## src/rtl/dct_pkg.sv

```systemverilog
// Shared constants and types for the quantize / zig-zag stage.
package dct_pkg;

  localparam int unsigned COEF_W = 10;
  localparam int unsigned NCOEF  = 16;
  localparam int unsigned IDX_W  = 4;
  localparam int unsigned SH_W   = 2;

  typedef logic signed [COEF_W-1:0] coef_t;
  typedef logic        [IDX_W-1:0]  idx_t;
  typedef logic        [SH_W-1:0]   shift_t;

  typedef enum logic {IDLE, SEND} rd_state_e;

  // One registered output beat towards the entropy coder.
  typedef struct packed {
    logic  valid;
    logic  last;
    coef_t data;
  } out_beat_t;

  // Shift per raster position, stored as (s-1) so the range 1..4 fits two bits.
  localparam shift_t QSHIFT [NCOEF] = '{
    2'd0, 2'd0, 2'd1, 2'd1,
    2'd0, 2'd1, 2'd1, 2'd2,
    2'd1, 2'd1, 2'd2, 2'd2,
    2'd1, 2'd2, 2'd2, 2'd3
  };

  // Raster index emitted in each output slot.
  localparam idx_t ZIGZAG [NCOEF] = '{
    4'd0,  4'd1,  4'd4,  4'd8,
    4'd5,  4'd2,  4'd3,  4'd6,
    4'd9,  4'd12, 4'd13, 4'd10,
    4'd7,  4'd11, 4'd14, 4'd15
  };

endpackage

```

## src/rtl/quant_zigzag_if.sv

```systemverilog
// Coefficient stream in from the DCT stage and zig-zag stream out to the entropy coder.
interface quant_zigzag_if;
  import dct_pkg::*;

  logic  in_valid;
  coef_t in_data;
  logic  out_valid;
  coef_t out_data;
  logic  out_last;

  modport master (
    output in_valid, in_data,
    input  out_valid, out_data, out_last
  );

  modport slave (
    input  in_valid, in_data,
    output out_valid, out_data, out_last
  );

endinterface

```

## src/rtl/quant_round.sv

```systemverilog
// Combinational quantizer: sign(c) * ((|c| + 2^(s-1)) >> s), round half away from zero.
module quant_round
  import dct_pkg::*;
(
  input  coef_t  i_coef,
  input  shift_t i_shift_m1,
  output coef_t  o_q
);

  localparam int unsigned MAG_W = COEF_W + 1;

  logic signed [MAG_W-1:0] w_ext;
  logic        [MAG_W-1:0] w_abs;
  logic        [MAG_W-1:0] w_half;
  logic        [MAG_W-1:0] w_mag;
  logic        [2:0]       w_shift;
  logic                    w_neg;

  // One extra bit keeps |-512| representable.
  assign w_ext   = {i_coef[COEF_W-1], i_coef};
  assign w_neg   = w_ext[MAG_W-1];
  assign w_abs   = w_neg ? MAG_W'(-w_ext) : MAG_W'(w_ext);
  assign w_half  = MAG_W'(1) << i_shift_m1;
  assign w_shift = 3'(i_shift_m1) + 3'd1;
  assign w_mag   = (w_abs + w_half) >> w_shift;
  assign o_q     = w_neg ? COEF_W'(-w_mag) : COEF_W'(w_mag);

endmodule

```

## src/rtl/quant_zigzag.sv

```systemverilog
// Quantizes 4x4 coefficient blocks into a ping-pong buffer and streams them out in zig-zag order.
module quant_zigzag
  import dct_pkg::*;
(
  input  logic           clk,
  input  logic           rst_n,
  quant_zigzag_if.slave  bus
);

  coef_t     r_bank [2][NCOEF];
  logic [1:0] r_full;
  logic [1:0] w_full_nxt;
  logic      r_wr_bank;
  logic      r_rd_bank;
  logic      w_rd_bank_nxt;
  idx_t      r_wr_cnt;
  idx_t      r_rd_cnt;
  idx_t      w_rd_cnt_nxt;
  rd_state_e r_state;
  rd_state_e w_state_nxt;
  out_beat_t r_out;
  out_beat_t w_out_nxt;
  coef_t     w_q;
  logic      w_wr_done;
  logic      w_emit;

  quant_round u_quant (
    .i_coef     (bus.in_data),
    .i_shift_m1 (QSHIFT[r_wr_cnt]),
    .o_q        (w_q)
  );

  assign w_wr_done = bus.in_valid && (r_wr_cnt == idx_t'(NCOEF - 1));

  // Bank contents need no reset: r_full alone says whether a bank holds a block.
  always_ff @(posedge clk) begin
    if (bus.in_valid) r_bank[r_wr_bank][r_wr_cnt] <= w_q;
  end

  // Write side: a gap in in_valid restarts the block at index 0.
  always_ff @(posedge clk or negedge rst_n) begin
    if (!rst_n) begin
      r_wr_cnt  <= '0;
      r_wr_bank <= 1'b0;
    end else if (bus.in_valid) begin
      r_wr_cnt <= r_wr_cnt + idx_t'(1);
      if (w_wr_done) r_wr_bank <= ~r_wr_bank;
    end else begin
      r_wr_cnt <= '0;
    end
  end

  // Read FSM: the IDLE cycle that sees a full bank already emits slot 0.
  always_comb begin
    w_state_nxt   = r_state;
    w_rd_cnt_nxt  = r_rd_cnt;
    w_rd_bank_nxt = r_rd_bank;
    w_full_nxt    = r_full;
    w_out_nxt     = '0;
    w_emit        = 1'b0;

    if (w_wr_done) w_full_nxt[r_wr_bank] = 1'b1;

    case (r_state)
      IDLE: begin
        if (r_full[r_rd_bank]) begin
          w_state_nxt = SEND;
          w_emit      = 1'b1;
        end
      end
      SEND:    w_emit      = 1'b1;
      default: w_state_nxt = IDLE;
    endcase

    if (w_emit) begin
      w_out_nxt.valid = 1'b1;
      w_out_nxt.data  = r_bank[r_rd_bank][ZIGZAG[r_rd_cnt]];
      w_rd_cnt_nxt    = r_rd_cnt + idx_t'(1);
      if (r_rd_cnt == idx_t'(NCOEF - 1)) begin
        w_out_nxt.last        = 1'b1;
        w_full_nxt[r_rd_bank] = 1'b0;
        w_rd_bank_nxt         = ~r_rd_bank;
        w_state_nxt           = r_full[~r_rd_bank] ? SEND : IDLE;
      end
    end
  end

  always_ff @(posedge clk or negedge rst_n) begin
    if (!rst_n) begin
      r_state   <= IDLE;
      r_rd_cnt  <= '0;
      r_rd_bank <= 1'b0;
      r_full    <= '0;
      r_out     <= '0;
    end else begin
      r_state   <= w_state_nxt;
      r_rd_cnt  <= w_rd_cnt_nxt;
      r_rd_bank <= w_rd_bank_nxt;
      r_full    <= w_full_nxt;
      r_out     <= w_out_nxt;
    end
  end

  assign bus.out_valid = r_out.valid;
  assign bus.out_data  = r_out.data;
  assign bus.out_last  = r_out.last;

endmodule
```

## src/flat_wrapper.sv

```systemverilog
// flat-port wrapper written by rule: the top's interface ports become plain ports
module quant_zigzag_flat import dct_pkg::*;
  (clk, rst_n, bus_in_valid, bus_in_data, bus_out_valid, bus_out_data, bus_out_last);
  quant_zigzag_if bus_i ();
  input  logic clk;
  input  logic rst_n;
  input wire logic [$bits(bus_i.in_valid)-1:0] bus_in_valid;
  input wire logic [$bits(bus_i.in_data)-1:0] bus_in_data;
  output wire logic [$bits(bus_i.out_valid)-1:0] bus_out_valid;
  output wire logic [$bits(bus_i.out_data)-1:0] bus_out_data;
  output wire logic [$bits(bus_i.out_last)-1:0] bus_out_last;
  assign bus_i.in_valid = bus_in_valid;
  assign bus_i.in_data = bus_in_data;
  assign bus_out_valid = bus_i.out_valid;
  assign bus_out_data = bus_i.out_data;
  assign bus_out_last = bus_i.out_last;
  quant_zigzag u_core (.clk(clk), .rst_n(rst_n), .bus(bus_i));
endmodule
```

## config.mk

```make
export PLATFORM = asap7
export DESIGN_NAME = quant_zigzag_flat
export DESIGN_NICKNAME = d
export VERILOG_FILES = /design/src/rtl/dct_pkg.sv /design/src/rtl/quant_zigzag_if.sv /design/src/rtl/quant_round.sv /design/src/rtl/quant_zigzag.sv /design/src/flat_wrapper.sv
export SDC_FILE = /design/constraint.sdc
export NUM_CORES = 1
export LEC_CHECK = 0
export BUFFER_PORTS_ARGS = -buffer_cell BUFx2_ASAP7_75t_R
export CAP_MARGIN = 20
export CORE_MARGIN = 2.5
export CORE_UTILIZATION = 65
export CORNER = BC
export DETAILED_ROUTE_END_ITERATION = 10
export PLACE_DENSITY = 0.81
export SYNTH_ARGS = -nofsm -noshare
export SYNTH_HDL_FRONTEND = slang
export SYNTH_SLANG_ARGS = --single-unit
```

## constraint.sdc

```tcl
# times in ps, capacitances in fF
create_clock -name clk -period 690 [get_ports clk]
set_clock_uncertainty 15 [all_clocks]
set_input_delay 0 -clock clk [delete_from_list [all_inputs] [get_ports clk]]
set_output_delay 0 -clock clk [all_outputs]
set_load 2 [all_outputs]
```

==> summary.txt, run 1 <==
Run status
  – Status: complete, no violations

Finish
  – Filler Cell Count: 2330
  – N_diodes: 0
  – Commonest non-fill, non-tap cell in the layout: DFFHQNx1
  – Final nets: 2342
  – Core Util, Final: 66.6%
  – Design area: 306 um^2
  – Commonest non-fill, non-tap cells in the layout: DFFHQNx1, NAND2x1, AO21x1
  – Share of cells above drive strength 1: 28.7%
  – Area growth syn-to-layout: 0.609%

GRT
  – GRT Total Usage: 12.1%
  – Vias in the first global route: 20000
  – Global-route wire length before repair: 11100 um
  – Global route overflow: 0
  – Largest net degree at the start of global routing: 105

Yosys
  – Adder-cell share of the synthesized area: 0.0671%
  – Mapped Cells: 2456
  – Synth area leaders: DFFHQNx1, NAND2x1, OA211x2
  – Post-synth ARST share: 7.25%
  – Largest family of logic cells by synthesized area: compound AO/OA/AOI/OAI gates
  – Netlist Area Pre-Place: 304 um^2
  – Post-synthesis register bit count: 345
  – XOR/XNOR Fraction of Synth Area: 1.11%
  – Register area share after synthesis: 33.8%
  – Area share of the largest cell type after synthesis: 30.7%
  – Number of synthesis warnings: 1
  – Cell variety after synth: 41
  – Most used flip-flop cell after synthesis: DFFHQNx1
  – Simple-gate share of the synthesized area: 25.7%
  – Compound-gate portion of the synthesized area: 30.6%
  – Area leader, netlist: DFFHQNx1
  – Syn Area/Cell: 0.124 um^2

Clocking
  – Setup repair bufs after CTS: 0
  – CTS Buf Count: 19
  – CTS tree: built
  – Root Buffer: BUFx8
  – Clock transition at path regs: 17 ps
  – Max Root-Sink Buffers: 3
  – Worst skew pair latency: 74 ps
  – CTS H-tree lvls: 1
  – Total clock sinks: 345

Floorplan
  – I/O pin cnt: 25
  – Core box area: 460 um^2
  – Die Y: 26.6 um
  – Row count: 79
  – DIE AREA: 709 um^2
  – Starting Density: 66.2%
  – Die width: 26.6 um

Setup path
  – CP max FO: 34
  – CP Data Arrival Time: 658 ps
  – Kind of start point of the critical path: flop
  – Req. time, crit path: 733 ps
  – Worst Setup End Kind: flop
  – CP Class: reg2reg
  – Setup slack, reg-to-reg: 74 ps

Detailed routing
  – Max layer used: M6
  – M3 WL: 3650 um
  – Wire per inst: 3.00 um
  – DRT M2 WL: 2470 um
  – M4 wire length: 1230 um
  – Iter 0 DRT Violations: 778
  – DR vias/cell: 9.31
  – DR vias: 23300
  – Drt drc: 0
  – Final WL: 7490 um
  – DR pass1 iterations: 4
  – Post-DRT Antenna Nets: 0

Power and ir drop
  – Pwr Density: 6640 mW/mm^2
  – Leakage: 210 nW
  – Worst vdd ir: 4.56 mV
  – Final Power: 2.03 mW

Timing
  – Fraction of the cycle the final worst path needs: 89.2%
  – RSZ-0062 raised after global routing: no
  – Min Tclk post-route: 616 ps
  – Final setup vio count: 0
  – Max Slew Vio Count: 0
  – Worst slew margin: 33.0%
  – Slew @ Worst Pin: 214 ps
  – Max Freq: 1.62 GHz
  – Final Hold Vio Count: 0
  – Setup TNS: 0 ps

Run
  – Max-cap violations: 0

Place
  – Area post-placement: 296 um^2
  – GP Congestion: 0.595
  – Port bufs: 24
  – HPWL after detailed placement: 4760 um

Min path
  – Type of the tightest min-delay check: in2async
sequential cells by signal, indices dropped and copies added, names as in the netlist:
| name | flops |
|---|---|
| u_core.r_bank | 320 |
| u_core.r_state | 1 |
| u_core.r_wr_cnt | 4 |
| u_core.r_full | 2 |
| u_core.r_rd_bank | 1 |
| u_core.r_wr_bank | 1 |
| u_core.r_rd_cnt | 4 |
| u_core.bus.out_data | 10 |
| u_core.bus.out_last | 1 |
| u_core.bus.out_valid | 1 |
critical path, cell delays in order (launching register included):
cell and delay, ps:
DFFASRHQNx1 73, OA31x2 43, NOR2x1 41, NOR2x1 21, FAx1 30, OR2x2 25
OA21x2 23, OR5x1 50, XNOR2x2 30, AO211x2 54, AND2x2 42, AND3x1 84
OA211x2 40
layer usage:
layer | vias up | global-route usage [%]
M7 | - | 0
M6 | 0 | 0
M2 | 12600 | 28.9
M4 | 168 | 3.10
M1 | 8348 | -
M3 | 2169 | 25.1
M5 | 6 | 1.60
path summary, 6_finish.rpt:
check                                                   to                           start  cells past startpoint
setup / recovery           u_core.r_bank[0][157]$_DFFE_PP_    u_core.r_wr_cnt[2]$_DFF_PN0_                     12
hold / removal                  u_core.r_full[0]$_DFF_PN0_                           rst_n                      8
setup reg to reg           u_core.r_bank[0][157]$_DFFE_PP_    u_core.r_wr_cnt[2]$_DFF_PN0_                     12
hold reg to reg             u_core.r_bank[1][47]$_DFFE_PP_  u_core.r_bank[1][47]$_DFFE_PP_                      1
max in group asynchronous     u_core.r_wr_cnt[0]$_DFF_PN0_                           rst_n                      8
min in group clk              u_core.r_wr_cnt[0]$_DFF_PN0_                    bus_in_valid                      7
metrics by stage:
stage	setup WS (ps)	std cells	hold slack [ps]
6_report	74.4	2499	4.55
5_1_grt	68.7	2499	7.15
4_1_cts	94.2	2499	1.97
3_5_place_dp	95.2	2447	0.555
3_3_place_gp	102	2447	0.152
2_1_floorplan	222	2480	-31.9
Yosys cell counts (34+ instances only):
master	n
NAND2x1	299
AO31x2	34
OR3x1	92
NOR2x1	107
OA211x2	210
AO21x1	266
INVx1	187
OA21x2	98
AND2x2	110
BUFx2	228
AO221x1	34
OAI21x1	39
OR2x2	53
DFFHQNx1	320
OR5x1	51
OR4x1	35
AND3x1	82
final cells by class:
cell class / instances / area, um^2 / area share (%)
flip-flops and latches: 345 / 103 / 33.6
clock inverters: 9 / 1.08 / 0.353
repair buffers: 71 / 6.07 / 1.98
inverters: 187 / 8.19 / 2.68
tie cells: 25 / 1.09 / 0.357
clock buffers: 25 / 7.19 / 2.35
multi-input cells: 1679 / 175 / 57.2
well taps: 158 / 4.61 / 1.51
where the power goes:
part	internal (mW)	total, mW	switching [mW]
sequential	0.845	0.894	0.0487
combinational	0.228	0.543	0.315
clock	0.306	0.594	0.288
timing repair:
item	in CTS	in global routing
hold buffers	18	0
hold endpoints to repair	112	0
resized for setup	0	0
logic make-up after synthesis:
family	count (synthesis)
and+or+nand+nor	857
AOI/OAI and AO/OA	800
buffers and inverters	431
DFF	345
xor gates and xnor gates	21
adders and majority gates	1
other	1
(Power assumes the default switching activity.)
==> inputs of run 2 (changes only) <==
--- a/config.mk
+++ b/config.mk
@@ -5,13 +5,14 @@
 export SDC_FILE = /design/constraint.sdc
 export NUM_CORES = 1
 export LEC_CHECK = 0
+export ABC_AREA = 1
 export BUFFER_PORTS_ARGS = -buffer_cell BUFx2_ASAP7_75t_R
 export CAP_MARGIN = 20
 export CORE_MARGIN = 2.5
 export CORE_UTILIZATION = 65
 export CORNER = BC
 export DETAILED_ROUTE_END_ITERATION = 10
-export PLACE_DENSITY = 0.81
+export PLACE_DENSITY = 0.95
 export SYNTH_ARGS = -nofsm -noshare
 export SYNTH_HDL_FRONTEND = slang
 export SYNTH_SLANG_ARGS = --single-unit
==> constraint.sdc (replaced) <==
# times in ps, capacitances in fF
create_clock -name clk -period 690 [get_ports clk]
set_clock_uncertainty 15 [all_clocks]
set_input_delay 138 -clock clk [delete_from_list [all_inputs] [get_ports clk]]
set_output_delay 138 -clock clk [all_outputs]
set_load 2 [all_outputs]
==> run 2 against run 1 <==
  * Wire length shrank 31%
  * Register-to-register slack gained 16 ps
  * Sequential cell count is the same
  * Combinational power is 29% lower
  * Die area shrank 12%
  * Critical path depth increased by 8
  * Area after synthesis decreased by 15%
  * Utilization is 1.2 points higher
  * Power down 7.1%
  * Final cell count fell by 14%
  * Non-clock buffer count is 32 lower
  * Sequential share of layout area rose by 5.1 points
  * Critical path type unchanged
==> summary.txt, run 2 <==
Run status
  – Status: complete, no violations

GRT
  – Global-route wire length before repair: 8270 um (-26%)
  – Global route overflow: 0 (unchanged)
  – Vias in the first global route: 16300 (-18%)
  – Largest net degree at the start of global routing: 121 (+15%)
  – GRT Total Usage: 9.94% (-2.2 points)

Yosys
  – Number of synthesis warnings: 1 (unchanged)
  – Most used flip-flop cell after synthesis: DFFHQNx1
  – Netlist Area Pre-Place: 258 um^2 (-15%)
  – Area share of the largest cell type after synthesis: 36.1% (+5.4 points)
  – Synth area leaders: DFFHQNx1, AOI21x1, AO21x1
  – Area leader, netlist: DFFHQNx1
  – Mapped Cells: 2022 (-18%)
  – Synth cell count leaders: AO21x1, AOI21x1, AND2x2
  – Post-synth ARST share: 7.25% (unchanged)
  – Count leader, synth: AO21x1
  – Cell variety after synth: 30 (-27%)
  – Register area share after synthesis: 39.8% (+6.0 points)
  – Syn Area/Cell: 0.128 um^2 (+3.2%)
  – Post-synthesis register bit count: 345 (unchanged)

Setup path
  – Worst path max stage delay: 70 ps (-14 ps)
  – Worst-path cell chain: INVx2 -> NAND2x1 -> XNOR2x2 -> INVx1 -> AND3x1 -> FAx1 -> INVx1 -> OAI21x1 -> OAI21x1 -> NAND2x1 -> AOI21x1 -> INVx2 -> NAND2x1 -> AOI21x1 -> NAND2x2 -> NOR2x1 -> NAND3x1 -> AOI21x1 -> BUFx6f -> OAI21x1
  – CP Class: reg2reg
  – Cell family with most CP delay: simple AND/OR/NAND/NOR gates
  – Setup slack, reg-to-reg: 90 ps (+16 ps)
  – FF-to-FF Start: u_core.r_wr_cnt[2]$_DFF_PN0_
  – CP max FO: 24 (-29%)
  – Capture point of the worst reg-to-reg path: u_core.r_bank[0][28]$_DFFE_PP_
  – CP Data Arrival Time: 643 ps (-15 ps)
  – Worst Reg-to-Reg Cells: 20 (+8)
  – Buf/Inv on CP: 5 (+5)
  – Crit path from: u_core.r_wr_cnt[2]$_DFF_PN0_
  – Worst path slowest cell: DFFASRHQNx1
  – Worst Setup End Kind: flop
  – Req. time, crit path: 733 ps (about the same)
  – Worst path depth: 20 (+8)
  – Kind of start point of the critical path: flop

Clocking
  – CTS H-tree lvls: 2 (+1)
  – Setup repair bufs after CTS: 0 (unchanged)
  – CTS tree: built
  – Max Root-Sink Buffers: 3 (unchanged)
  – CTS Buf Count: 40 (+21)
  – Worst skew pair latency: 75 ps (+2 ps)
  – Clock transition at path regs: 12 ps (-5 ps)
  – Total clock sinks: 345 (unchanged)
  – CTS resizes: 0 (unchanged)
  – CTS Hold Bufs: 0 (-18)
  – Root Buffer: BUFx4

Finish
  – Share of cells above drive strength 1: 24.5% (-4.2 points)
  – N_diodes: 0 (unchanged)
  – Area growth syn-to-layout: 2.77%
  – Final cell count without fillers: 2142 (-14%)
  – Design area: 265 um^2 (-13%)
  – Core Util, Final: 67.8% (+1.2 points)
  – Largest Register: u_core.r_bank
  – Commonest non-fill, non-tap cell in the layout: AO21x1
  – Filler Cell Count: 1738 (-25%)
  – Max reg flops: 320 (unchanged)
  – Final nets: 1980 (-15%)
  – Multi-input logic area: 139 um^2 (-20%)
  – Register area: 103 um^2 (unchanged)
  – Commonest non-fill, non-tap cells in the layout: AO21x1, AOI21x1, AND2x2

Power and ir drop
  – Worst vdd ir: 2.55 mV (-44%)
  – Pwr Density: 7110 mW/mm^2 (+7.1%)
  – Final Power: 1.89 mW (-7.1%)
  – Leakage: 187 nW (-11%)

Min path
  – Type of the tightest min-delay check: reg2reg
  – Hold Path Depth: 1
  – HP Start: u_core.r_full[0]$_DFF_PN0_
  – Min-Delay Endpoint: u_core.r_full[0]$_DFF_PN0_

Floorplan
  – DIE AREA: 622 um^2 (-12%)
  – Die Y: 24.9 um (-6.4%)
  – Row count: 73 (-7.6%)
  – Die width: 24.9 um (-6.4%)
  – Core box area: 392 um^2 (-15%)
  – I/O pin cnt: 25 (unchanged)
  – Starting Density: 65.9% (-0.22 points)

Place
  – GP Congestion: 0.572 (-3.9%)
  – Cell count after placement: 2070 (-15%)
  – Area post-placement: 255 um^2 (-14%)
  – Pre-CTS setup slack: 111 ps (+15.4 ps)
  – Port bufs: 24 (unchanged)
  – HPWL after detailed placement: 3350 um (-30%)

Detailed routing
  – Drt drc: 0 (unchanged)
  – DR vias: 17700 (-24%)
  – Post-DRT Antenna Nets: 0 (unchanged)
  – DR vias/cell: 8.28 (-11%)
  – DR pass1 iterations: 4 (unchanged)
  – Final WL: 5200 um (-31%)
  – Iter 0 DRT Violations: 405 (-48%)
  – Wire per inst: 2.43 um (-19%)

Timing
  – Max Slew Vio Count: 0 (unchanged)
  – Final Hold Vio Count: 0 (unchanged)
  – Hold_ws: 26.5 ps (+22.0 ps)
  – Setup TNS: 0 ps (unchanged)
  – Fraction of the cycle the final worst path needs: 87.0% (-2.3 points)
  – RSZ-0062 raised after global routing: no
  – Min Tclk post-route: 600 ps (-15.6 ps)
  – Post-route setup slack: 90.0 ps (+15.6 ps)
  – Worst slew margin: 31.3% (-1.7 points)
  – Slew @ Worst Pin: 220 ps (+5.42 ps)
  – Final setup vio count: 0 (unchanged)
  – Max Freq: 1.67 GHz (+2.6%)

Run
  – Max-cap violations: 0 (unchanged)
run 2: changes by cell type after synthesis, moves of 95 or more:
| cell | change |
|---|---|
| OA21x2 | -95 |
| NAND2x1 | -269 |
| INVx1 | -100 |
| OA211x2 | -208 |
| AO21x1 | +138 |
| AOI21x1 | +330 |
| AND3x1 | +105 |
| AND2x2 | +221 |
run 2: worst max path at each step:
stage / to
detailed placement: u_core.r_bank[0][81]$_DFFE_PP_
global route: u_core.r_bank[0][28]$_DFFE_PP_
floorplan: u_core.r_bank[0][108]$_DFFE_PP_
global placement: u_core.r_bank[1][81]$_DFFE_PP_
CTS: u_core.r_bank[0][84]$_DFFE_PP_
finish: u_core.r_bank[0][28]$_DFFE_PP_
run 2: cell families after synthesis:
family | count (synthesis) | share of synthesized area, %
AOI/OAI and AO/OA | 797 | 31.4
DFF | 345 | 39.8
buffers and inverters | 251 | 6.24
other | 1 | 0.0169
xor gates and xnor gates | 25 | 1.55
and+or+nand+nor | 602 | 20.9
adders and majority gates | 1 | 0.0790
run 2: final cells by class:
cell class | count | area share, %
multi-input combinational | 1425 | 52.6
sequential | 345 | 38.7
clock buffer | 70 | 3.84
tap | 146 | 1.60
inverter | 90 | 1.52
timing repair buffer | 39 | 1.29
tie | 25 | 0.412
clock inverter | 2 | 0.0659
run 2: layer usage:
metal	wire (um)	global-route usage (%)	share of wire (%)	up-vias
M2	1720	23.4	33	9447
M4	777	2.25	15	106
M1	-	-	-	6713
M6	0	0	0	0
M5	106	1.79	2.0	0
M7	0	0	0	-
M3	2590	20.6	50	1467
run 2: where the power goes:
| part | switching [mW] | internal (mW) |
|---|---|---|
| Clock | 0.270 | 0.365 |
| Sequential | 0.0323 | 0.833 |
| Combinational | 0.241 | 0.146 |
| Total | 0.543 | 1.34 |
